==> src/rtl/neumaier_pkg.sv <==
// Shared constants and helpers for the multi-channel Neumaier accumulator.
// Latency: n/a (package only).
// Backpressure: n/a (package only).
package neumaier_pkg;

  // Depth of the per-element update pipeline (accept edge to writeback edge).
  localparam int STEP_LAT = 3;

  // Width of a channel index; never narrower than one bit.
  function automatic int ch_w(input int n);
    return (n > 1) ? $clog2(n) : 1;
  endfunction

endpackage

==> src/rtl/abs_bigger_equal.sv <==
// Magnitude compare of two sign-magnitude words: ge = |a| >= |b|.
// Latency: combinational.
// Backpressure: none.
module abs_bigger_equal #(
  parameter int BIT_WIDTH = 8
) (
  input  logic [BIT_WIDTH-1:0] a,
  input  logic [BIT_WIDTH-1:0] b,
  output logic                 ge
);

  // Sign bit is dropped; {exp,mant} ordered as an unsigned integer.
  assign ge = (a[BIT_WIDTH-2:0] >= b[BIT_WIDTH-2:0]);

endmodule

==> src/rtl/neumaier_step_pipe.sv <==
// Three-stage Neumaier update: t=sum+e, comp+=lost low part, sum=t.
// Latency: element entering at edge T appears on wb_* after edge T+2 (written back at T+3).
// Backpressure: none; caller guarantees one element per channel in flight.
module neumaier_step_pipe
  import neumaier_pkg::*;
#(
  parameter int BIT_WIDTH = 8,
  parameter int CH_W      = 2
) (
  input  logic                 clk,
  input  logic                 rst,
  input  logic                 in_valid,
  input  logic [CH_W-1:0]      in_ch,
  input  logic [BIT_WIDTH-1:0] in_elem,
  input  logic                 in_last,
  output logic [CH_W-1:0]      rd_ch,
  input  logic [BIT_WIDTH-1:0] rd_sum,
  input  logic [BIT_WIDTH-1:0] rd_comp,
  output logic                 wb_valid,
  output logic [CH_W-1:0]      wb_ch,
  output logic                 wb_last,
  output logic [BIT_WIDTH-1:0] wb_sum,
  output logic [BIT_WIDTH-1:0] wb_comp
);

  logic                 v1, v2, v3;
  logic                 l1, l2, l3;
  logic [CH_W-1:0]      ch1, ch2, ch3;
  logic [BIT_WIDTH-1:0] e1, e2, s2, c2, t2, s3, c3;
  logic                 ge_d, ge2;

  // State of the channel is read while the element sits in stage 1; no
  // other element of that channel can be in flight, so it is current.
  assign rd_ch = ch1;

  abs_bigger_equal #(.BIT_WIDTH(BIT_WIDTH)) u_cmp (
    .a  (rd_sum),
    .b  (e1),
    .ge (ge_d)
  );

  // Stage 1 captures the element, stage 2 forms t and the branch decision,
  // stage 3 folds the rounding error into the compensation term.
  always_ff @(posedge clk) begin
    if (rst) begin
      v1 <= 1'b0; v2 <= 1'b0; v3 <= 1'b0;
      l1 <= 1'b0; l2 <= 1'b0; l3 <= 1'b0;
      ch1 <= '0; ch2 <= '0; ch3 <= '0;
      e1 <= '0; e2 <= '0; s2 <= '0; c2 <= '0; t2 <= '0; s3 <= '0; c3 <= '0;
      ge2 <= 1'b0;
    end else begin
      v1  <= in_valid;
      l1  <= in_last;
      ch1 <= in_ch;
      e1  <= in_elem;

      v2  <= v1;
      l2  <= l1;
      ch2 <= ch1;
      t2  <= rd_sum + e1;
      s2  <= rd_sum;
      c2  <= rd_comp;
      e2  <= e1;
      ge2 <= ge_d;

      v3  <= v2;
      l3  <= l2;
      ch3 <= ch2;
      s3  <= t2;
      c3  <= c2 + (ge2 ? ((s2 - t2) + e2) : ((e2 - t2) + s2));
    end
  end

  assign wb_valid = v3;
  assign wb_last  = l3;
  assign wb_ch    = ch3;
  assign wb_sum   = s3;
  assign wb_comp  = c3;

endmodule

==> src/rtl/neumaier_accum_mc.sv <==
// Multi-channel Neumaier accumulator with per-channel state and a result FIFO.
// Latency: element accepted at edge T updates its channel at T+3; a last element's result is visible after T+3.
// Backpressure: in_ready_o drops while the channel is busy, or for a last element when FIFO credits run out.
module neumaier_accum_mc
  import neumaier_pkg::*;
#(
  parameter int EXP_WIDTH_I  = 5,
  parameter int MANT_WIDTH_I = 2,
  parameter int NUM_CH       = 4,
  localparam int BIT_WIDTH_I = 1 + EXP_WIDTH_I + MANT_WIDTH_I,
  localparam int CH_W        = ch_w(NUM_CH)
) (
  input  logic                   clk_i,
  input  logic                   rst_i,
  input  logic                   in_valid_i,
  output logic                   in_ready_o,
  input  logic [CH_W-1:0]        in_ch_i,
  input  logic [BIT_WIDTH_I-1:0] in_elem_i,
  input  logic                   in_last_i,
  output logic                   out_valid_o,
  input  logic                   out_ready_i,
  output logic [CH_W-1:0]        out_ch_o,
  output logic [BIT_WIDTH_I-1:0] out_sum_o,
  output logic [BIT_WIDTH_I-1:0] out_comp_o,
  output logic [BIT_WIDTH_I-1:0] out_res_o,
  output logic                   busy_o
);

  localparam int CNT_W = ch_w(NUM_CH + STEP_LAT + 1) + 1;

  typedef struct packed {
    logic [CH_W-1:0]        ch;
    logic [BIT_WIDTH_I-1:0] sum;
    logic [BIT_WIDTH_I-1:0] comp;
    logic [BIT_WIDTH_I-1:0] res;
  } res_t;

  logic [BIT_WIDTH_I-1:0] sum_q  [NUM_CH];
  logic [BIT_WIDTH_I-1:0] comp_q [NUM_CH];
  logic [NUM_CH-1:0]      pending;

  res_t                   mem [NUM_CH];
  logic [CH_W-1:0]        wr_ptr, rd_ptr;
  logic [CNT_W-1:0]       fifo_cnt, lasts_cnt;

  logic                   accept, push, pop, credit_full;
  logic [CH_W-1:0]        rd_ch, wb_ch;
  logic                   wb_valid, wb_last;
  logic [BIT_WIDTH_I-1:0] wb_sum, wb_comp;
  res_t                   head;

  function automatic logic [CH_W-1:0] next_ptr(input logic [CH_W-1:0] p);
    return (p == CH_W'(NUM_CH - 1)) ? '0 : p + 1'b1;
  endfunction

  // A last element reserves a FIFO slot at accept, so the FIFO can never overflow.
  assign credit_full = ((fifo_cnt + lasts_cnt) >= CNT_W'(NUM_CH));
  assign in_ready_o  = !rst_i && !pending[in_ch_i] && !(in_last_i && credit_full);
  assign accept      = in_valid_i && in_ready_o;
  assign push        = wb_valid && wb_last;
  assign pop         = out_valid_o && out_ready_i;

  neumaier_step_pipe #(.BIT_WIDTH(BIT_WIDTH_I), .CH_W(CH_W)) u_pipe (
    .clk      (clk_i),
    .rst      (rst_i),
    .in_valid (accept),
    .in_ch    (in_ch_i),
    .in_elem  (in_elem_i),
    .in_last  (in_last_i),
    .rd_ch    (rd_ch),
    .rd_sum   (sum_q[rd_ch]),
    .rd_comp  (comp_q[rd_ch]),
    .wb_valid (wb_valid),
    .wb_ch    (wb_ch),
    .wb_last  (wb_last),
    .wb_sum   (wb_sum),
    .wb_comp  (wb_comp)
  );

  // Per-channel running state; a finished sequence restarts its channel from zero.
  always_ff @(posedge clk_i) begin
    if (rst_i) begin
      for (int i = 0; i < NUM_CH; i++) begin
        sum_q[i]  <= '0;
        comp_q[i] <= '0;
      end
      pending <= '0;
    end else begin
      if (wb_valid) begin
        pending[wb_ch] <= 1'b0;
        sum_q[wb_ch]   <= wb_last ? '0 : wb_sum;
        comp_q[wb_ch]  <= wb_last ? '0 : wb_comp;
      end
      if (accept) pending[in_ch_i] <= 1'b1;
    end
  end

  // Result FIFO in writeback order plus the count of lasts still in the pipe.
  always_ff @(posedge clk_i) begin
    if (rst_i) begin
      wr_ptr    <= '0;
      rd_ptr    <= '0;
      fifo_cnt  <= '0;
      lasts_cnt <= '0;
    end else begin
      if (push) begin
        mem[wr_ptr] <= '{ch: wb_ch, sum: wb_sum, comp: wb_comp, res: wb_sum + wb_comp};
        wr_ptr      <= next_ptr(wr_ptr);
      end
      if (pop) rd_ptr <= next_ptr(rd_ptr);
      fifo_cnt  <= fifo_cnt + CNT_W'(push) - CNT_W'(pop);
      lasts_cnt <= lasts_cnt + CNT_W'(accept && in_last_i) - CNT_W'(push);
    end
  end

  // Head data is masked while empty so the outputs read zero after reset.
  assign head        = mem[rd_ptr];
  assign out_valid_o = (fifo_cnt != '0);
  assign out_ch_o    = out_valid_o ? head.ch   : '0;
  assign out_sum_o   = out_valid_o ? head.sum  : '0;
  assign out_comp_o  = out_valid_o ? head.comp : '0;
  assign out_res_o   = out_valid_o ? head.res  : '0;
  assign busy_o      = (|pending) || out_valid_o;

endmodule

==> config.mk <==
export PLATFORM = asap7
export DESIGN_NAME = neumaier_accum_mc
export DESIGN_NICKNAME = d
export VERILOG_FILES = /design/src/rtl/neumaier_pkg.sv /design/src/rtl/abs_bigger_equal.sv /design/src/rtl/neumaier_step_pipe.sv /design/src/rtl/neumaier_accum_mc.sv
export SDC_FILE = /design/constraint.sdc
export NUM_CORES = 1
export LEC_CHECK = 0
export ABC_AREA = 0
export BUFFER_PORTS_ARGS = -buffer_cell BUFx2_ASAP7_75t_R
export CORE_UTILIZATION = 55
export CORNER = WC
export CTS_CLUSTER_SIZE = 10
export DETAILED_ROUTE_END_ITERATION = 8
export PLACE_DENSITY = 0.77
export SYNTH_ARGS = -nofsm -noshare
export SYNTH_HDL_FRONTEND = slang
export SYNTH_HIERARCHICAL = 1
export SYNTH_MINIMUM_KEEP_SIZE = 0
export SYNTH_SLANG_ARGS = --single-unit
==> constraint.sdc <==
# times in ps, capacitances in fF
create_clock -name clk_i -period 1465 [get_ports clk_i]
set_input_delay 293 -clock clk_i [delete_from_list [all_inputs] [get_ports clk_i]]
set_output_delay 293 -clock clk_i [all_outputs]
set_load 1 [all_outputs]
==> flow_summary.toml, run 1 <==
[die]
fp.dieH_um = 19.8
ios = 44
rows = 65
die_area_um2 = 393
core-area_um2 = 312
start_util_pct = 56.0
die_w_um = 19.8

[clock_tree]
clock_latency_ps = 147
clock-sinks = 254
cts_tree = "done"
cts_resized = 0
clock_tree.buffer_depth = 3
htree_num_levels = 1
postCtsSetupRepairBufs = 0
numCtsBuffers = 30
path_clk_slew_ps = 23
holdBufCountCts = 0
root_buffer = "BUFx4"

[timing]
fin_tns_setup_ps = 0
tightestPinTransition_ps = 281
fmax_mhz = 1000
setup_viol_count_final = 0
rsz0062_at_grt = "no"
finalCritPeriodShare_pct = 68.1
layout_setup_ws_ps = 467
fin_crit_ps = 998
clock_skew_ps = 11.9
report.final.slew_viol_count = 0
whs_ps = 63.6
hold_viol_final = 0
slew_headroom_pct = 12.0

[hold_path]
min_path_cells = 1
hold_path_class = "register to register"
hp-start = "u_pipe/v1"
holdPathEnd = "u_pipe/v2"

[setup_path]
crit_path_cell_trace = "BUFx3 > NAND2x1 > OA211x2 > OA21x2 > BUFx2"
r2r-start = "u_pipe/rd_ch[0]"
rrSetupSlack_ps = 499
required_ps = 1172
cpPeakStageDelay_ps = 194
cp.arrival_ps = 705
crit_fanout = 53
rr_endpoint = "u_pipe/t2[7]"
end_kind = "primary output"
slowest_stage = "DFFHQNx3"
start_kind = "register"
r2r_cells = 18
crit_type = "register to primary output"

[power]
clkPwrFrac_pct = 26.2
power_w = 0.000447
intPower_w = 0.000319
leakage_nw = 2160
pwr-share-comb_pct = 33.4
seqPwrFrac_pct = 40.5
power_switching_share_pct = 28.1
power_density_nw_per_um2 = 2500
power_switching_w = 0.000126
vdd_drop_max_mv = 0.940

[yosys]
synth_cells = 1373
syn_area_um2 = 175
synth_cell_types = 45
yosys_register_bits = 254
synth.largest_area_cell = "DFFHQNx1"
yosys_warnings = 33
yosysSeqAreaShare_pct = 42.4
ys.flop_type = "DFFHQNx1"
avgSynthCellArea_um2 = 0.127
synthTopCellsByArea = "DFFHQNx1, AO21x1, OA211x2"
synth_top_area_share_pct = 42.4
async_reset_ff_share_pct = 0
syn_nets = 1410

[grt]
grt_pass1_vias = 9728
grt_max_degree = 65
gr-usage-m2_pct = 22.0
grt_pass1_wl_um = 4690
grt_util_m3_pct = 18.8
overflow = 0
grt_usage_pct = 9.09
busiest_layer = "M2"
use_m4_pct = 1.62

[finish]
syn_to_final_growth_pct = 2.18
n_antenna_cell = 0
drive_gt1_share_pct = 29.4
layout.nets = 1358

[status]
status = "finished, final reports clean"

[placed_design]
port_buffers = 43
dp_hpwl_um = 1910
gp_congestion = 0.546
pre_cts_slack_ps = 503

[routing]
wire_per_inst_um = 2.04
vias = 10700
remaining_drc_errors = 0
drt-initial-drc-count = 237
drt.antenna.violating_nets = 0
drt_wl_total_um = 2990
viasPerCell = 7.27
drt_pass1_iterations = 4

[run]
drv_cap = 0
## cell type report
class / instances / area, µm²
Sequential cell: 254 / 74.1
Tap cell: 130 / 3.79
Timing Repair Buffer: 56 / 4.13
Fill cell: 1589 / 133
Inverter: 203 / 8.97
Multi-Input combinational cell: 776 / 81.0
Clock buffer: 46 / 6.56
## logic make-up after synthesis
| logic type | after synthesis | synth area share, % |
|---|---|---|
| AOI/OAI and AO/OA | 346 | 20.9 |
| xor gates and xnor gates | 39 | 3.62 |
| adders and majority gates | 31 | 3.25 |
| buffers and inverters | 343 | 11.3 |
| DFF | 254 | 42.4 |
| and+or+nand+nor | 360 | 18.5 |
## cells in the mapped netlist, types with 9 or more instances
master and n:
AND2x2 98, AND3x1 30, AO21x1 141, AO32x1 52
AOI21x1 11, BUFx2 123, BUFx3 11, DFFHQNx1 254
FAx1 22, INVx1 201, MAJx2 9, NAND2x1 93
NOR2x1 94, OA211x2 77, OA21x2 45, OR2x2 9
OR3x1 11, XNOR2x2 26
## sequential cells by signal (all words and copies together), names as in the netlist, 4 cells and up, named ones only
| signal | count |
|---|---|
| u_pipe/wb_comp | 8 |
| u_pipe/c2 | 8 |
| sum_q | 32 |
| fifo_cnt | 4 |
| mem | 104 |
| u_pipe/wb_sum | 8 |
| u_pipe/e1 | 8 |
| comp_q | 32 |
| lasts_cnt | 4 |
| pending | 4 |
| u_pipe/s2 | 8 |
| u_pipe/t2 | 8 |
| u_pipe/e2 | 8 |
## layer usage
layer  wire length [µm]  share of wire [%]
M3                 1480                 50
M5                   59                2.0
M2                 1170                 39
M6                    0                  0
M7                    0                  0
M4                  273                9.1
## layout by cell type (no fill, tap or decap), types with 9 or more instances in the layout
cell type,n
BUFx2,64
OA211x2,77
AO21x1,141
OA21x2,45
NOR2x1,94
NAND2x1,93
BUFx8,28
DFFHQNx1,253
MAJx2,9
AO32x1,52
AOI21x1,11
AND3x1,30
FAx1,22
XNOR2x2,26
INVx1,199
AND2x2,98
OR3x1,11
OR2x2,9
## critical path, delay by kind of cell, from the launching register on
family / cells / cell delay, ps
flip-flops: 1 / 194
AO/OA/AOI/OAI: 2 / 103
AND/OR/NAND/NOR: 1 / 29
buffers and inverters: 2 / 180
## worst max path at each step
stage,endpoint,slack (ps),cells past startpoint
floorplan,u_pipe/t2[7],645,20
global placement,u_pipe/t2[7],528,18
detailed placement,u_pipe/t2[7],503,18
CTS,out_comp_o[0],490,5
global route,u_pipe/t2[7],448,18
finish,out_res_o[1],467,5
## metrics by stage
step,std cells,area [µm²],util (%)
5_1_grt,1465,179,57.3
2_1_floorplan,1373,175,-
3_5_place_dp,1419,172,55.2
6_report,1465,179,57.3
4_1_cts,1465,179,57.3
3_3_place_gp,1419,172,55.2
## power by group through the flow
stage	combinational [W]	sequential, W	clock, W
CTS	0.000150	0.000181	0.000118
floorplan	0.000119	0.000183	0
detailed placement	0.000150	0.000186	0
finish	0.000149	0.000181	0.000117
global placement	0.000149	0.000186	0
global route	0.000156	0.000181	0.000123
Note: power is estimated with default switching activity, not from simulation.
==> run 2: changes to the inputs <==
Settings changed: ABC_AREA 0 to 1.
Clock period 1465 ps to 1020 ps, I/O delays scaled along.
==> flow_summary.toml, run 2 <==
[status]
status = "finished, final reports clean"

[placed_design]
gp_congestion = 0.556
dp_hpwl_um = 1950
postPlaceCellArea_um2 = 170
port_buffers = 43
pre_cts_slack_ps = 208
dp_cells = 1408

[routing]
remaining_drc_errors = 0
dr_wl_m4_um = 263
wire_per_inst_um = 2.02
drt.antenna.violating_nets = 0
wl_m2_um = 1160
drt_pass1_iterations = 4
drt-initial-drc-count = 296
drt_wl_total_um = 2940
viasPerCell = 7.23
wl_m3_um = 1460
vias = 10500

[clock_tree]
clock_latency_ps = 150
clock_tree.buffer_depth = 3
clock-sinks = 254
cts_resized = 0
path_clk_slew_ps = 23
postCtsSetupRepairBufs = 0
htree_num_levels = 1
numCtsBuffers = 31
holdBufCountCts = 0
cts_tree = "done"
root_buffer = "BUFx4"

[timing]
report.final.slew_viol_count = 0
setup_viol_count_final = 0
hold_viol_final = 0
layout_setup_ws_ps = 176
fin_crit_ps = 844
fin_tns_setup_ps = 0
finalCritPeriodShare_pct = 82.7
tightestPinTransition_ps = 291
slew_headroom_pct = 9.07
fmax_mhz = 1190
rsz0062_at_grt = "no"
clock_skew_ps = 15.9

[finish]
n_antenna_cell = 0
final_common_cell = "AO21x1"
regMostFlops = "mem"
layout.nets = 1348
reg_top3 = "mem: 104 flops, comp_q: 32 flops, sum_q: 32 flops"
mostFrequentLayoutCells = "AO21x1, DFFHQNx1, INVx1, NOR2x1, BUFx2"
final_cells = 1454
fin_area_um2 = 177
drive_gt1_share_pct = 17.3
nFillCells = 1544
syn_to_final_growth_pct = 2.62
largest_reg_flops = 104

[yosys]
synth_cell_types = 41
synthTopCellsByArea = "DFFHQNx1, AO21x1, NOR2x1"
synth_cells = 1356
yosys_warnings = 33
synth.largest_area_cell = "DFFHQNx1"
yosys_register_bits = 254
yosysSeqAreaShare_pct = 42.9
synth_common_cells = "AO21x1, DFFHQNx1, INVx1"
ys.flop_type = "DFFHQNx1"
synth_top_area_share_pct = 42.9
avgSynthCellArea_um2 = 0.127
syn_nets = 1393
synth.most_common_cell = "AO21x1"
syn_area_um2 = 173
async_reset_ff_share_pct = 0

[grt]
grt_pass1_vias = 9952
grt_pass1_wl_um = 4780
grt_usage_pct = 9.25
grt_max_degree = 53
overflow = 0

[die]
ios = 44
die_w_um = 19.7
core-area_um2 = 310
rows = 65
fp.dieH_um = 19.7
start_util_pct = 55.7
die_area_um2 = 389

[hold_path]
hold_path_class = "register to register"

[power]
power_switching_w = 0.000196
power_switching_share_pct = 31.5
intPower_w = 0.000425
clkPwrFrac_pct = 27.4
pwr-share-comb_pct = 31.4
power_density_nw_per_um2 = 3520
seqPwrFrac_pct = 41.1
leakage_nw = 2090
vdd_drop_max_mv = 1.42

[setup_path]
required_ps = 816
cp.arrival_ps = 640
end_kind = "primary output"
start_kind = "register"
crit_type = "register to primary output"
crit_fanout = 29

[run]
drv_cap = 0
## run 2: cell count changes after synthesis, sizes merged, moves of 22 or more
cell,delta
AOI21,+35
OA211,-77
OA21,-27
AO21,+135
AND2,-53
INV,-26
XNOR2,-22
NOR2,+61
NAND2,-43
## run 2: worst max-delay path: stages (launching register included)
cell and delay (ps):
DFFHQNx2 125, INVx2 101, BUFx2 116, AO21x1 45, AO21x1 27, AOI21x1 19
BUFx2 43
## run 2: through the flow
stage	hold slack [ps]	util (%)	power (W)
after floorplan	71.7	-	0.000423
after global placement	72.0	55.0	0.000459
after detailed placement	72.1	55.0	0.000461
after CTS	69.5	57.2	0.000626
after global routing	72.6	57.2	0.000644
final	68.9	57.2	0.000623
## run 2: cells by family (layout without fill, tap and decap cells)
group	Yosys count	after routing	synth area share, %
flops	254	254	42.9
xor+xnor	29	29	2.72
buf+inv	314	282	10.6
compound gates	424	424	23.9
fa+ha+maj	22	22	2.60
simple gates	313	313	17.2
## run 2: final timing paths
check	startpoint	end	slack, ps	cells past startpoint
max	register	out_sum_o[3]	176	6
min reg2reg	u_pipe/ch2[1]	u_pipe/wb_ch[1]	69	1
min	u_pipe/ch2[1]	u_pipe/wb_ch[1]	69	1
max reg2reg	u_pipe/rd_ch[1]	u_pipe/t2[7]	206	19
## run 2: power groups by stage
| stage | Sequential [W] | Clock (W) | Combinational, W |
|---|---|---|---|
| after floorplan | 0.000262 | 0 | 0.000161 |
| after global placement | 0.000264 | 0 | 0.000195 |
| after detailed placement | 0.000264 | 0 | 0.000197 |
| after CTS | 0.000256 | 0.000173 | 0.000198 |
| after global routing | 0.000257 | 0.000181 | 0.000207 |
| final | 0.000256 | 0.000171 | 0.000196 |
## run 2: cell type report
class | instances | area (µm²) | area share [%]
sequential | 254 | 74.1 | 41.8
inverter | 177 | 7.95 | 4.49
multi-input combinational | 788 | 80.2 | 45.3
clock buffer | 44 | 6.55 | 3.70
tap | 130 | 3.79 | 2.14
clock inverter | 2 | 0.175 | 0.0988
timing repair buffer | 59 | 4.40 | 2.49
## run 2: layer usage
metal / track usage [%] / part of all wire, %
M7: 0 / 0
M6: 0 / 0
M5: 1.47 / 2.1
M4: 1.69 / 8.9
M3: 19.4 / 50
M2: 22.1 / 39
==> run 3: changes to the inputs <==
Settings changed: PLACE_DENSITY 0.77 to 0.8.
Clock period 1020 ps to 730 ps, I/O delays scaled along.
==> flow_summary.toml, run 3 (synthesized netlist as in run 2, its figures left out) <==
[grt]
grt_util_m3_pct = 18.7
overflow = 0
grt_pass1_wl_um = 4680
use_m4_pct = 1.81
gr-usage-m2_pct = 21.8
grt_usage_pct = 9.07
busiest_layer = "M2"
grt_pass1_vias = 9867
grt_max_degree = 62

[routing]
drt.antenna.violating_nets = 0
drt_wl_total_um = 2900
vias = 10500
wire_per_inst_um = 1.98
drt-initial-drc-count = 333
viasPerCell = 7.15
remaining_drc_errors = 0
drt_pass1_iterations = 4

[placed_design]
port_buffers = 43
dp_hpwl_um = 1950
pre_cts_slack_ps = 13.1
gp_congestion = 0.565

[setup_path]
crit_buf_inv = 2
end_kind = "primary output"
crit_type = "register to primary output"
crit_path_cell_trace = "AND2x4 > AND3x1 > BUFx6f > AOI21x1 > BUFx2"
cp.arrival_ps = 556
cpPeakStageDelay_ps = 112
required_ps = 584
slowest_stage = "DFFHQNx1"
path_delay_family = "simple AND/OR/NAND/NOR gates"
start_kind = "register"
crit_fanout = 23

[finish]
seqCellArea_um2 = 74.1
largest_reg_flops = 104
regMostFlops = "mem"
finish.utilization_pct = 57.5
layout.nets = 1362
mostFrequentLayoutCells = "AO21x1, DFFHQNx1, INVx1, NOR2x1, BUFx2"
n_antenna_cell = 0
final_common_cell = "AO21x1"
reg_top3 = "mem: 104 flops, comp_q: 32 flops, sum_q: 32 flops"
drive_gt1_share_pct = 18.5
syn_to_final_growth_pct = 3.18
nFillCells = 1553
multi_input_area_um2 = 80.2

[die]
ios = 44
core-area_um2 = 310
rows = 65
start_util_pct = 55.7
fp.dieH_um = 19.7
die_w_um = 19.7
die_area_um2 = 389

[timing]
clock_skew_ps = 12.2
fmax_mhz = 1420
report.final.slew_viol_count = 0
finalCritPeriodShare_pct = 96.2
setup_viol_count_final = 0
hold_viol_final = 0
fin_crit_ps = 702
slew_headroom_pct = 9.24
layout_setup_ws_ps = 27.9
tightestPinTransition_ps = 290

[run]
drv_cap = 0

[clock_tree]
path_clk_slew_ps = 23
clock_tree.buffer_depth = 3
root_buffer = "BUFx4"
htree_num_levels = 1
holdBufCountCts = 0
clock-sinks = 254
clock_latency_ps = 148
numCtsBuffers = 30
cts_tree = "done"

[status]
status = "finished, final reports clean"

[power]
power_w = 0.000858
vdd_drop_max_mv = 2.13
leakage_nw = 2110
power_density_nw_per_um2 = 4820

[hold_path]
hold_path_class = "input port to register"
## run 3: cell types whose count changed in the layout (fill, tap and decap cells not counted), sizes merged
cell / delta
BUF: +17
INV: -2
## run 3: cell type report
type,count,area share (%)
Multi-Input combinational cell,788,45.0
Timing Repair Buffer,74,3.20
Inverter,177,4.49
Tap cell,130,2.13
Clock buffer,46,3.56
Sequential cell,254,41.6
## run 3: path summary, 6_finish.rpt
kind	from	to	slack, ps	depth (start not counted)
worst min register to register	u_pipe/l2	u_pipe/wb_last	68	1
worst max-delay path	fifo_cnt[1]	out_comp_o[5]	28	5
worst max register to register	u_pipe/t2[1]	u_pipe/wb_comp[6]	33	12
worst min-delay path	in_elem_i[3]	u_pipe/e1[3]	30	2
## run 3: timing repair
item / CTS / global route
endpoints found under the setup margin: 0 / 4
hold endpoints to repair: 0 / 0
resized for setup: 0 / 4
setup buffers: 0 / 2
## run 3: per-layer routing
metal	vias to the layer above	routed length, µm
M1	4248	-
M2	5672	1110
M3	528	1430
M4	60	286
M5	0	75
M6	0	0
M7	-	0
## run 3: report_power, final
part	internal (W)	total [W]	switching [W]
Clock	0.000124	0.000228	0.000104
Combinational	0.000117	0.000274	0.000156
Sequential	0.000346	0.000356	0.00000987
Total	0.000586	0.000858	0.000270
## run 3: metrics by stage
stage	instance area, µm²	TNS, ps	instances	hold slack (ps)
global placement	172	0	1421	71.7
detailed placement	172	0	1421	72.6
finish	178	0	1469	29.6
global route	178	-3.02	1469	17.5
CTS	178	0	1467	25.6
floorplan	173	-15.0	1356	71.7
